--- src/rtl/ntt_coeff_unloader.sv ---
// Streams N coefficients out of the polynomial SRAM on a valid/ready port, optionally
// re-centring each one from [0,Q) to signed form. Owns the SRAM port only while busy.
module ntt_coeff_unloader #(
  parameter int unsigned N      = 256,
  parameter int unsigned ADDR_W = 8,
  parameter int unsigned DATA_W = 24,
  parameter int unsigned Q      = 8380417,
  parameter bit          CENTER = 1'b1
) (
  input  logic              clk,
  input  logic              rst_n,
  input  logic              start_unload,
  input  logic [ADDR_W-1:0] base_addr,
  output logic              busy,
  output logic              done_unload,
  output logic [ADDR_W-1:0] mem_A,
  output logic              mem_CEB,
  output logic              mem_WEB,
  input  logic [DATA_W-1:0] mem_Q,
  output logic [DATA_W-1:0] dout_data,
  output logic              dout_valid,
  input  logic              dout_ready,
  output logic              dout_last
);

  localparam int unsigned CntW = $clog2(N + 1);
  localparam logic [DATA_W-1:0] QVal = DATA_W'(Q);
  localparam logic [DATA_W-1:0] Half = DATA_W'((Q - 1) / 2);

  typedef enum logic [1:0] {StIdle, StRead, StDrain} state_e;

  state_e            state_q;
  logic [ADDR_W-1:0] base_q;
  logic [CntW-1:0]   rd_cnt_q;
  logic [CntW-1:0]   wr_cnt_q;
  logic              inflight_q;
  logic              done_q;
  logic [1:0]        fifo_cnt_q;
  logic [DATA_W-1:0] fifo_head_q;
  logic [DATA_W-1:0] fifo_tail_q;

  logic              pop;
  logic              issue;
  logic [2:0]        occupancy;
  logic [DATA_W-1:0] push_val;

  assign dout_valid  = (fifo_cnt_q != 2'd0);
  assign dout_data   = fifo_head_q;
  assign dout_last   = dout_valid && (wr_cnt_q == CntW'(N - 1));
  assign busy        = (state_q != StIdle);
  assign done_unload = done_q;
  assign mem_WEB     = 1'b1;

  // Credit counts words buffered plus the one in flight; a same-cycle pop frees a slot.
  assign pop       = dout_valid && dout_ready;
  assign occupancy = {1'b0, fifo_cnt_q} + {2'b00, inflight_q} - {2'b00, pop};
  assign issue     = (state_q == StRead) && (rd_cnt_q < CntW'(N)) && (occupancy < 3'd2);
  assign mem_CEB   = ~issue;
  assign mem_A     = issue ? base_q + ADDR_W'(rd_cnt_q) : '0;

  always_comb begin
    push_val = mem_Q;
    if (CENTER && (mem_Q > Half)) begin
      push_val = mem_Q - QVal;
    end
  end

  always_ff @(posedge clk or negedge rst_n) begin
    if (!rst_n) begin
      state_q     <= StIdle;
      base_q      <= '0;
      rd_cnt_q    <= '0;
      wr_cnt_q    <= '0;
      inflight_q  <= 1'b0;
      done_q      <= 1'b0;
      fifo_cnt_q  <= 2'd0;
      fifo_head_q <= '0;
      fifo_tail_q <= '0;
    end else begin
      done_q     <= 1'b0;
      inflight_q <= issue;
      if (issue) rd_cnt_q <= rd_cnt_q + 1'b1;
      if (pop)   wr_cnt_q <= wr_cnt_q + 1'b1;

      unique case (state_q)
        StIdle: begin
          if (start_unload) begin
            base_q   <= base_addr;
            rd_cnt_q <= '0;
            wr_cnt_q <= '0;
            state_q  <= StRead;
          end
        end
        StRead: begin
          if (issue && (rd_cnt_q == CntW'(N - 1))) state_q <= StDrain;
        end
        StDrain: begin
          if (pop && (wr_cnt_q == CntW'(N - 1))) begin
            done_q  <= 1'b1;
            state_q <= StIdle;
          end
        end
        default: state_q <= StIdle;
      endcase

      // Head only changes on a pop (or fill from empty), keeping data stable under stall.
      case ({inflight_q, pop})
        2'b10: begin
          if (fifo_cnt_q == 2'd0) fifo_head_q <= push_val;
          else                    fifo_tail_q <= push_val;
          fifo_cnt_q <= fifo_cnt_q + 2'd1;
        end
        2'b01: begin
          fifo_head_q <= fifo_tail_q;
          fifo_cnt_q  <= fifo_cnt_q - 2'd1;
        end
        2'b11: begin
          if (fifo_cnt_q == 2'd1) begin
            fifo_head_q <= push_val;
          end else begin
            fifo_head_q <= fifo_tail_q;
            fifo_tail_q <= push_val;
          end
        end
        default: ;
      endcase
    end
  end

endmodule
--- config.mk ---
export PLATFORM = ihp-sg13g2
export DESIGN_NAME = ntt_coeff_unloader
export DESIGN_NICKNAME = d
export VERILOG_FILES = /design/src/rtl/ntt_coeff_unloader.sv
export SDC_FILE = /design/constraint.sdc
export NUM_CORES = 1
export LEC_CHECK = 0
export BUFFER_PORTS_ARGS = -buffer_cell sg13g2_buf_4
export CAP_MARGIN = 20
export CORE_MARGIN = 17
export CORE_UTILIZATION = 35
export DETAILED_ROUTE_END_ITERATION = 10
export GPL_TIMING_DRIVEN = 1
export PLACE_DENSITY = 0.61
export SETUP_SLACK_MARGIN = 0.2
export SYNTH_ARGS = -nofsm -noshare
export SYNTH_HDL_FRONTEND = slang
export SYNTH_SLANG_ARGS = --single-unit
--- constraint.sdc ---
create_clock -name clk -period 2.3 [get_ports clk]
set_input_delay 0.46 -clock clk [delete_from_list [all_inputs] [get_ports clk]]
set_output_delay 0.46 -clock clk [all_outputs]
set_load 0.01 [all_outputs]
After elaboration in Yosys (flattened, before gate mapping)
Index checks and enable logic that the tools add are counted.
{ "totals": {"regBits": 80, "word_cells": 73, "inputBits": 36, "output_inout_bits": 38} }
{ "classes": {"n_eq_ne": 14, "addsub": 8, "reduce_logical": 17, "n_bitwise": 1, "n_lt_le_gt_ge": 3, "n_mux": 21} }
{ "op_table": {"columns": ["cell", "n"], "rows": [
  ["two-way mux 24 bit", 5],
  ["case mux 24 bit (3 select lines)", 1],
  ["two-way mux 9 bit", 6],
  ["case mux 24 bit (2 select lines)", 1],
  ["> comparator 24 x 22 -> 1 bit, second input constant", 1],
  ["subtractor 24 x 23 -> 24 bit, second input constant", 1],
  ["adder 9 x 1 -> 9 bit, second input constant", 2],
  ["== test 9 x 8 -> 1 bit, second input constant", 2],
  ["!= test 2 bit, second input constant", 5],
  ["< comparator 9 bit, second input constant", 1],
  ["adder 8 bit", 1],
  ["two-way mux 8 bit", 1],
  ["nonzero test 2 bit", 4],
  ["== test 2 x 1 -> 1 bit, second input constant", 3],
  ["== test 2 bit, second input constant", 3],
  ["logical AND 1 bit", 6],
  ["two-way mux 2 bit", 3],
  ["case mux 2 bit (3 select lines)", 1],
  ["AND reduction 3 bit", 2],
  ["logical NOT 2 bit", 2],
  ["case mux 2 bit (2 select lines)", 1],
  ["AND reduction 2 bit", 2],
  ["adder 2 x 1 -> 3 bit", 1],
  ["< comparator 3 x 2 -> 1 bit, second input constant", 1],
  ["other kinds (7)", 8]
]} }

Depth between registers and ports, before layout
Gate-level depths: netlist (run 1).
{ "logic_depth": {"word_depth": 8, "depth_mapped": 10, "depth_no_buf": 7} }

Worst setup path after synthesis (run 1)
No wires, ideal clock.
{ "synth_timing": {"path_type": "flip-flop to output port", "from": "register base_q[0]", "to": "output mem_A[7]", "t_required_ns": 1.840, "arrival_time_ns": 1.367, "path_slack_ns": 0.473, "n_path_buf": 0, "path_stages_with_launch": 8, "path_cell_list": "dfrbpq_1 a21o_1 a221oi_1 nor3_1 or3_1 a221oi_1 mux2_1 or4_1"} }
{ "synth_between": {"elab_chain_len": 2} }
{ "synth_lines": {"columns": ["item", "line_no", "rtl"], "rows": [
  ["from (decl)", "33", "logic [ADDR_W-1:0] base_q;"],
  ["from (signal assigned)", "88", "base_q <= base_addr;"],
  ["adder 8 bit", "59", "assign mem_A = issue ? base_q + ADDR_W'(rd_cnt_q) : '0;"],
  ["two-way mux 8 bit", "59", null],
  ["to (decl)", "16", "output logic [ADDR_W-1:0] mem_A,"]
]} }
No other way between the ends.

Worst setup path after layout (run 1)
Ends and elaborated chain as after synthesis.

==> metrics.txt, run 1 <==
routing usage on Metal2 14.6%; Die Wd 186 um; crit path max fanout 4; power share of the clock group 23.0%; fin crit period 2.25 ns; Area Growth Syn to Fin 22.4%; GR Metal3 Demand/Resource 10.4%; Most Crowded Layer GR Metal2; worst hold slack 0.283 ns; DIE AREA 34600 um2; top-count cell post-synth dfrbpq_1; type of origin of the critical path register; largest net degree at the start of global routing 17; WL/cell 25.4 um; min-delay worst type reg2reg; area of the mapped netlist 8100 um2; top cell type's share of synthesized area 48.4%; CTS tree built; Sw Share 26.6%; worst skew pair latency 0.29 ns; # hold bufs at CTS 0; Int Power 0.00472 W; sequential power share 46.4%; # clock sinks 80; Total Wirelength 15200 um; critical path arrival 1.79 ns; GR Util All Layers 6.14%; count of cell types in the netlist 32; RSZ-0062 raised after global routing true; Post-DP HPWL 11700 um; post-synthesis average cell area 16.4 um2; DR pass1 iterations 4; cells on worst reg2reg path 8; largest area contributor in the netlist dfrbpq_1; Synth Register Bits 80; pwr/cell area 650 nW/um2; grt Metal4 use 0%; CP cell instances a21o_1, a221oi_1, o21ai_1, and2_2, a221oi_1, mux2_1, or4_1, buf_4; sw power 0.00172 W; Mapped Cells 494; crit end category output port; Die Span Y 186 um; Slew Viols, Final 0; CTS Buf Count 17; Clock Pin Slew Worst Setup and Hold Paths 0.03 ns; total power 0.00644 W; most frequent cells after synthesis dfrbpq_1, o21ai_1, nand2_1, nor2_1, xnor2_1; Slowest cell on crit path a221oi_1; Synth Net Count 530; leading post-synthesis cells by cell area dfrbpq_1, o21ai_1, xnor2_1; endpoints failing setup 0; maxcap violations 0; Fmax 445 MHz; final instance area 9910 um2; Slew HR 84.0%; Area after DPL 9070 um2; DP Cell Count 571; htree depth 4; worst hold stages 2; Hold EP rd_cnt_q[8]; first-pass GRT wire length 24500 um; outcome finished with violations; port bufs 72; HP Start rd_cnt_q[8]; Crit Path Category reg2out; initial drt markers 168; fin nets 637; reg-to-reg slack, setup 0.74 ns; row count 39; maximum clock path buffer count 2; DR vias/cell 6.20; Slew @ Worst Pin 0.402 ns; final RePlAce weighted congestion 0.531; Antenna Cells 0; worst r2r src inflight_q; WP data required 1.84 ns; Routed Antenna Nets 0; Max rail drop VDD 5.53 mV; Initial Util 36.2%; clock root buffer master buf_8; Leakage Power 848 nW; share of cells above drive strength 1 17.2%; Yosys warnings 1; Comb power frac 30.5%; CP peak stage delay 0.22 ns; sequential share of the synthesized area 48.4%; core area 22400 um2; reg2reg end state_q[1]; boundary pin count 74; non-filler instance count after layout 599; failing checks fanout limit; initial antenna violation count 0; Tcrit/Tclk final 97.7%; Vias 3713; gr ovfl total 0; detailed-route DRC error count 0; Final Hold Vio Count 0; pins over their fanout limit 1; setup_tns 0 ns; clk_skew 0.00465 ns; # Taps 0; vias in the first global route 3946; Most Frequent Cell on Critical Path a221oi_1; Top FF cell, synth dfrbpq_1
layer usage:
layer   vias to the layer above  routed length, um
Metal5                        -                  0
Metal4                        0                231
Metal3                       57               6890
Metal2                     1691               8090
Metal1                     1965                  -
area by class of cell:
class	instances	area [um2]
clock buffers	17	749
fillers	1339	12400
inverters	19	103
multi-input cells	357	3700
flip-flops and latches	80	3930
tie cells	1	7.26
repair buffers	125	1430
cells in the final DEF (no fill, tap or decap), types with 11 or more instances in the layout:
cell / instances
a21oi_1: 29
a22oi_1: 17
buf_1: 53
buf_16: 16
buf_4: 72
dfrbpq_1: 76
inv_1: 19
mux2_1: 15
nand2_1: 48
nand3_1: 13
nor2_1: 44
o21ai_1: 59
xnor2_1: 36
xor2_1: 11
what timing repair did:
item                                    CTS  global route
endpoints found under the setup margin    2             3
setup buffers                             8             3
gates resized for setup                   5             1
pin swaps                                 5             4
power by group through the flow:
| stage | Sequential [W] | Clock [W] | Combinational, W |
|---|---|---|---|
| floorplan | 0.00291 | 0 | 0.00121 |
| global placement | 0.00299 | 0 | 0.00191 |
| detailed placement | 0.00301 | 0 | 0.00193 |
| CTS | 0.00299 | 0.00151 | 0.00198 |
| global route | 0.00304 | 0.00156 | 0.00222 |
| finish | 0.00299 | 0.00148 | 0.00197 |
registers in the layout, indices dropped and copies added (netlist names):
name,count
inflight_q,1
done_unload,1
fifo_cnt_q,2
fifo_tail_q,24
dout_data,24
rd_cnt_q,9
wr_cnt_q,9
state_q,2
base_q,8
how the worst max path moves through the flow:
stage | from | endpoint | slack [ns] | cells past startpoint
after detailed placement | dout_ready | mem_A[7] | 0.24 | 9
after global routing | base_q[0] | mem_A[7] | -0.13 | 8
after CTS | rd_cnt_q[0] | mem_A[7] | 0.07 | 8
after floorplan | base_q[0] | mem_A[7] | 0.47 | 7
final | base_q[0] | mem_A[7] | 0.05 | 8
after global placement | dout_ready | mem_A[7] | 0.29 | 9
through the flow:
| stage | setup slack (ns) | util [%] |
|---|---|---|
| after floorplan | 0.473 | - |
| final | 0.0519 | 44.3 |
| after global routing | -0.135 | 44.3 |
| after global placement | 0.285 | 40.6 |
| after detailed placement | 0.238 | 40.6 |
| after CTS | 0.0685 | 44.2 |
logic make-up after synthesis:
logic type | share of synthesized area, %
AO/OA/AOI/OAI | 14.2
XOR/XNOR | 8.42
buffers and inverters | 5.94
flip-flops | 48.4
multiplexers | 3.36
other | 0.0896
AND/OR/NAND/NOR | 19.6
critical path, delay by kind of cell (launching register included):
family	cells	cell delay [ns]
buffers and inverters	1	0.09
multiplexers	1	0.21
AND/OR/NAND/NOR	2	0.32
AO/OA/AOI/OAI	4	0.69
flip-flops	1	0.19
No activity file was read; power rests on OpenSTA's default activity.
==> run 2, diff against run 1 <==
Settings changed: BUFFER_PORTS_ARGS -buffer_cell sg13g2_buf_4 to -buffer_cell sg13g2_buf_2, GPL_ROUTABILITY_DRIVEN from default to 0, PLACE_DENSITY 0.61 to 0.66.
==> metrics.txt, run 2 (synthesis gave the netlist of run 1 again) <==
Initial Util 36.2% (unchanged); port bufs 72 (unchanged); reg-to-reg slack, setup 0.70 ns (-0.04 ns); WL Metal2 8530 um (+5.5%); fin nets 651 (+2.2%); Tcrit/Tclk final 99.2% (+1.5 points); Post-DP HPWL 12000 um (+2.4%); endpoints failing setup 0 (unchanged); Most Frequent Cell on Critical Path a221oi_1; GR Util All Layers 6.35% (+0.20 points); htree depth 4 (unchanged); crit end category output port; Top delay family on crit path simple AND/OR/NAND/NOR gates; core area 22400 um2 (unchanged); Clock Pin Slew Worst Setup and Hold Paths 0.03 ns (about the same); DR vias/cell 6.16 (-0.55%); Die Span Y 186 um (unchanged); crit path buf inv count 1 (unchanged); Slew Viols, Final 0 (unchanged); detailed-route DRC error count 0 (unchanged); Antenna Cells 0 (unchanged); Leakage Power 847 nW (-0.11%); initial antenna violation count 0 (unchanged); WL/cell 25.7 um (+1.3%); Slew HR 86.2% (+2.2 points); Comb power frac 29.8% (-0.7 points); most common cell after layout, fill and taps aside buf_2; clock root buffer master buf_8; Levels on crit path 8 (unchanged); commonest cells after routing, fill and taps aside buf_2, dfrbpq_1, buf_1, o21ai_1, nand2_1; RSZ-0062 raised after global routing true; row count 39 (unchanged); WP data required 1.84 ns (about the same); min-delay worst type reg2reg; reg2reg end state_q[1]; CTS Buf Count 17 (unchanged); Final Hold Vio Count 0 (unchanged); Sw Share 27.3% (+0.70 points); worst skew pair latency 0.29 ns (about the same); DP Cell Count 567 (-0.70%); failing checks fanout limit; CP peak stage delay 0.22 ns (about the same); pwr/cell area 658 nW/um2 (+1.3%); Vias 3779 (+1.8%); Area after DPL 8650 um2 (-4.6%); Die Wd 186 um (unchanged); crit path max fanout 8 (+4); DIE AREA 34600 um2 (unchanged); worst hold stages 2 (unchanged); CTS tree built; cells on worst reg2reg path 9 (+1); sequential power share 47.0% (+0.6 points); sw power 0.00174 W (+1.2%); worst r2r src inflight_q; Slowest cell on crit path dfrbpq_2; Slew @ Worst Pin 0.347 ns (-0.0548 ns); Metal4 wire length 318 um (+38%); Int Power 0.00461 W (-2.3%); Total Wirelength 15800 um (+3.7%); final instance area 9650 um2 (-2.7%); Area Growth Syn to Fin 19.2%; # Taps 0 (unchanged); Crit Path Category reg2out; critical path arrival 1.82 ns (+0.03 ns); first-pass GRT wire length 25000 um (+1.8%); vias in the first global route 3905 (-1.0%); # clock sinks 80 (unchanged); maxcap violations 0 (unchanged); Fmax 438 MHz (-1.5%); Max rail drop VDD 5.01 mV (-9.4%); HP Start fifo_tail_q[18]; non-filler instance count after layout 613 (+2.3%); power share of the clock group 23.2% (+0.2 points); CP cell instances or2_1, a221oi_1, nor3_1, or3_1, a221oi_1, mux2_1, or4_1, buf_2; initial drt markers 196 (+17%); outcome finished with violations; largest net degree at the start of global routing 17 (unchanged); routed wl Metal3 6920 um (+0.42%); DR pass1 iterations 4 (unchanged); boundary pin count 74 (unchanged); type of origin of the critical path register; clk_skew 0.00308 ns (-0.00157 ns); Routed Antenna Nets 0 (unchanged); Hold EP fifo_tail_q[18]; share of cells above drive strength 1 17.8% (+0.59 points); pins over their fanout limit 1 (unchanged); maximum clock path buffer count 2 (unchanged); fin crit period 2.28 ns (+0.0344 ns); gr ovfl total 0 (unchanged)
## run 2: cell types whose count changed in the layout (fill, tap and decap cells not counted), sizes merged
cell,previous run,this run
buf,142,156
## run 2: power by group through the flow
| stage | sequential [W] | clock, W | combinational, W |
|---|---|---|---|
| 2_1_floorplan | 0.00291 | 0 | 0.00121 |
| 3_3_place_gp | 0.00298 | 0 | 0.00172 |
| 3_5_place_dp | 0.00299 | 0 | 0.00177 |
| 4_1_cts | 0.00298 | 0.00149 | 0.00184 |
| 5_1_grt | 0.00305 | 0.00155 | 0.00213 |
| 6_report | 0.00298 | 0.00147 | 0.00190 |
## run 2: what timing repair did
item	in CTS	in global routing
pin swaps	5	9
setup endpoints to repair	1	4
setup buffers	20	9
resized for setup	4	6
endpoints found under the hold margin	0	0
hold buffers	0	0
## run 2: layout make-up
| class | count | area (um2) |
|---|---|---|
| tie | 1 | 7.26 |
| timing repair buffer | 139 | 1160 |
| fill | 1386 | 12700 |
| clock buffer | 17 | 749 |
| sequential | 80 | 3930 |
| inverter | 19 | 103 |
| multi-input combinational | 357 | 3700 |
## run 2: worst min-delay path, cell delays in order (launching register included)
cell,delay (ns)
dfrbpq_1,0.17
nand2_1,0.04
o21ai_1,0.04
## run 2: metal layers
metal | track usage (%) | part of all wire, % | vias to the layer above
Metal1 | - | - | 1981
Metal2 | 15.9 | 54 | 1724
Metal3 | 10.0 | 44 | 74
Metal4 | 0.0517 | 2.0 | 0
Metal5 | 0 | 0 | -
## run 2: stage by stage
step	worst slack (ns)	hold WS (ns)	util [%]	setup TNS, ns	total power [W]
3_5_place_dp	0.0863	0.276	38.7	0	0.00476
4_1_cts	0.0447	0.284	42.7	0	0.00631
5_1_grt	-0.116	0.294	43.2	-0.173	0.00673
3_3_place_gp	0.164	0.272	38.7	0	0.00470
2_1_floorplan	0.473	0.262	-	0	0.00412
6_report	0.0175	0.285	43.2	0	0.00635
## run 2: worst max-delay path by stage
stage	from	endpoint	slack, ns
6_report	base_q[3]	mem_A[7]	0.02
2_1_floorplan	base_q[0]	mem_A[7]	0.47
3_3_place_gp	dout_ready	mem_A[7]	0.16
3_5_place_dp	dout_ready	mem_A[7]	0.09
5_1_grt	base_q[0]	mem_A[7]	-0.12
4_1_cts	rd_cnt_q[0]	mem_A[7]	0.04
==> run 3, diff against run 2 <==
Settings changed: CELL_PAD_IN_SITES_DETAIL_PLACEMENT from default to 1, CELL_PAD_IN_SITES_GLOBAL_PLACEMENT from default to 1, CORE_MARGIN 17 to 20, PLACE_DENSITY 0.66 to 0.77.
==> metrics.txt, run 3 (synthesis gave the netlist of run 1 again) <==
Die Wd 192 um (+3.2%); DR pass1 iterations 4 (unchanged); pins over their fanout limit 1 (unchanged); Die Span Y 192 um (+3.2%); worst r2r src inflight_q; Antenna Cells 0 (unchanged); outcome finished with violations; initial antenna violation count 0 (unchanged); Fmax 442 MHz (+0.89%); Tcrit/Tclk final 98.4% (-0.87 points); Crit Path Category reg2out; CTS Buf Count 17 (unchanged); first-pass GRT wire length 26600 um (+6.8%); RSZ-0062 raised after global routing true; Hold EP rd_cnt_q[8]; GR Util All Layers 6.30% (-0.042 points); Slew @ Worst Pin 0.493 ns (+0.146 ns); share of cells above drive strength 1 17.8% (about the same); DIE AREA 36900 um2 (+6.6%); Place WS 0.213 ns (+0.127 ns); pwr/cell area 665 nW/um2 (+1.0%); Core Util, Final 42.7% (-0.44 points); worst hold stages 2 (unchanged); Slew Viols, Final 0 (unchanged); WP data required 1.84 ns (about the same); most common cell after layout, fill and taps aside dfrbpq_1; Leakage Power 804 nW (-5.0%); reg-to-reg slack, setup 0.65 ns (-0.05 ns); commonest cells after routing, fill and taps aside dfrbpq_1, buf_2, o21ai_1, buf_1, nand2_1; endpoints failing setup 0 (unchanged); fin crit period 2.26 ns (-0.0201 ns); Most Crowded Layer GR Metal2; reg2reg end state_q[1]; grt Metal4 use 0% (-0.052 points); maximum clock path buffer count 2 (unchanged); HP Start rd_cnt_q[8]; crit path max fanout 3 (-5); WL/cell 27.9 um (+8.5%); largest net degree at the start of global routing 17 (unchanged); Slew HR 80.3% (-5.8 points); CTS tree built; fillers 1552 (+12%); Reg area 3930 um2 (about the same); failing checks fanout limit; # Taps 0 (unchanged); clk_skew 0.00660 ns (+0.00353 ns); core area 22400 um2 (unchanged); cells on worst reg2reg path 9 (unchanged); DR vias/cell 6.17 (about the same); area of the multi-input gates 3700 um2 (about the same); boundary pin count 74 (unchanged); detailed-route DRC error count 0 (unchanged); initial drt markers 177 (-9.7%); setup ws final 0.0377 ns (+0.0201 ns); GR Metal3 Demand/Resource 9.55% (-0.49 points); critical path arrival 1.80 ns (-0.02 ns); Total Wirelength 16800 um (+6.5%); Final Hold Vio Count 0 (unchanged); Clock Pin Slew Worst Setup and Hold Paths 0.03 ns (about the same); min-delay worst type reg2reg; clock root buffer master buf_8; Area Growth Syn to Fin 17.9%; gr ovfl total 0 (unchanged); maxcap violations 0 (unchanged); setup_tns 0 ns (unchanged); Vias 3714 (-1.7%); htree depth 4 (unchanged); Initial Util 36.2% (unchanged); Routed Antenna Nets 0 (unchanged); routing usage on Metal2 16.5% (+0.53 points); type of origin of the critical path register; Post-DP HPWL 13200 um (+9.8%); port bufs 72 (unchanged); fin nets 640 (-1.7%); vias in the first global route 3986 (+2.1%); # clock sinks 80 (unchanged); crit end category output port; worst skew pair latency 0.30 ns (about the same); row count 39 (unchanged); Max rail drop VDD 12.8 mV (+160%)
[run 3: changes by cell type in the layout (fill, tap and decap cells not counted)]
cell	change
nand2_2	+1
a21o_2	+1
a21o_1	-1
nand2_1	-1
dfrbpq_1	+1
a21oi_1	+1
a21oi_2	-1
dfrbpq_2	-1
buf_8	-1
buf_1	-8
buf_2	-2
nor2_2	+1
nor2_1	-1
[run 3: worst max path at each step]
stage	cells past startpoint	to	start	slack (ns)
4_1_cts	9	mem_A[7]	rd_cnt_q[0]	0.08
3_5_place_dp	9	dout_data[0]	mem_Q[0]	0.21
5_1_grt	11	mem_A[7]	rd_cnt_q[0]	-0.07
2_1_floorplan	7	mem_A[7]	base_q[0]	0.47
3_3_place_gp	9	dout_data[0]	mem_Q[0]	0.28
6_report	11	mem_A[7]	rd_cnt_q[0]	0.04
[run 3: cell type report]
cell class | count | area share (%)
tie cells | 1 | 0.0760
flip-flops and latches | 80 | 41.1
repair buffers | 128 | 11.1
inverters | 19 | 1.08
multi-input cells | 357 | 38.8
clock buffers | 17 | 7.84
[run 3: worst max-delay path: stages, from the launching register on]
cell and delay [ns]:
dfrbpq_2 0.18, a21o_1 0.14, a221oi_1 0.22, buf_1 0.13, buf_1 0.07, buf_1 0.07, nor2_1 0.07, a221oi_1 0.14
nor4_1 0.10, mux2_1 0.12, or4_1 0.17, buf_2 0.09
[run 3: per-stage QoR]
step	std cells	power, W	cell area (um2)	hold WS [ns]
floorplan	494	0.00412	8100	0.262
global placement	569	0.00472	8670	0.271
detailed placement	569	0.00483	8670	0.276
CTS	597	0.00638	9500	0.284
global route	602	0.00672	9550	0.298
finish	602	0.00635	9550	0.284
[run 3: timing repair]
| action | CTS | global route |
|---|---|---|
| setup endpoints to repair | 2 | 6 |
| hold buffers | 0 | 0 |
| pin swaps | 9 | 5 |
| gates cloned | 0 | 0 |
| setup buffers | 11 | 5 |
| gates resized for setup | 5 | 5 |
[run 3: report_power, final]
group / internal, W / switching [W]
clock: 0.00104 / 0.000436
sequential: 0.00271 / 0.000274
combinational: 0.000836 / 0.00106
[run 3: layer usage]
layer   up-vias  routed length [um]
Metal5        -                   0
Metal4        0                 162
Metal3       35                7040
Metal2     1714                9600
Metal1     1965                   -
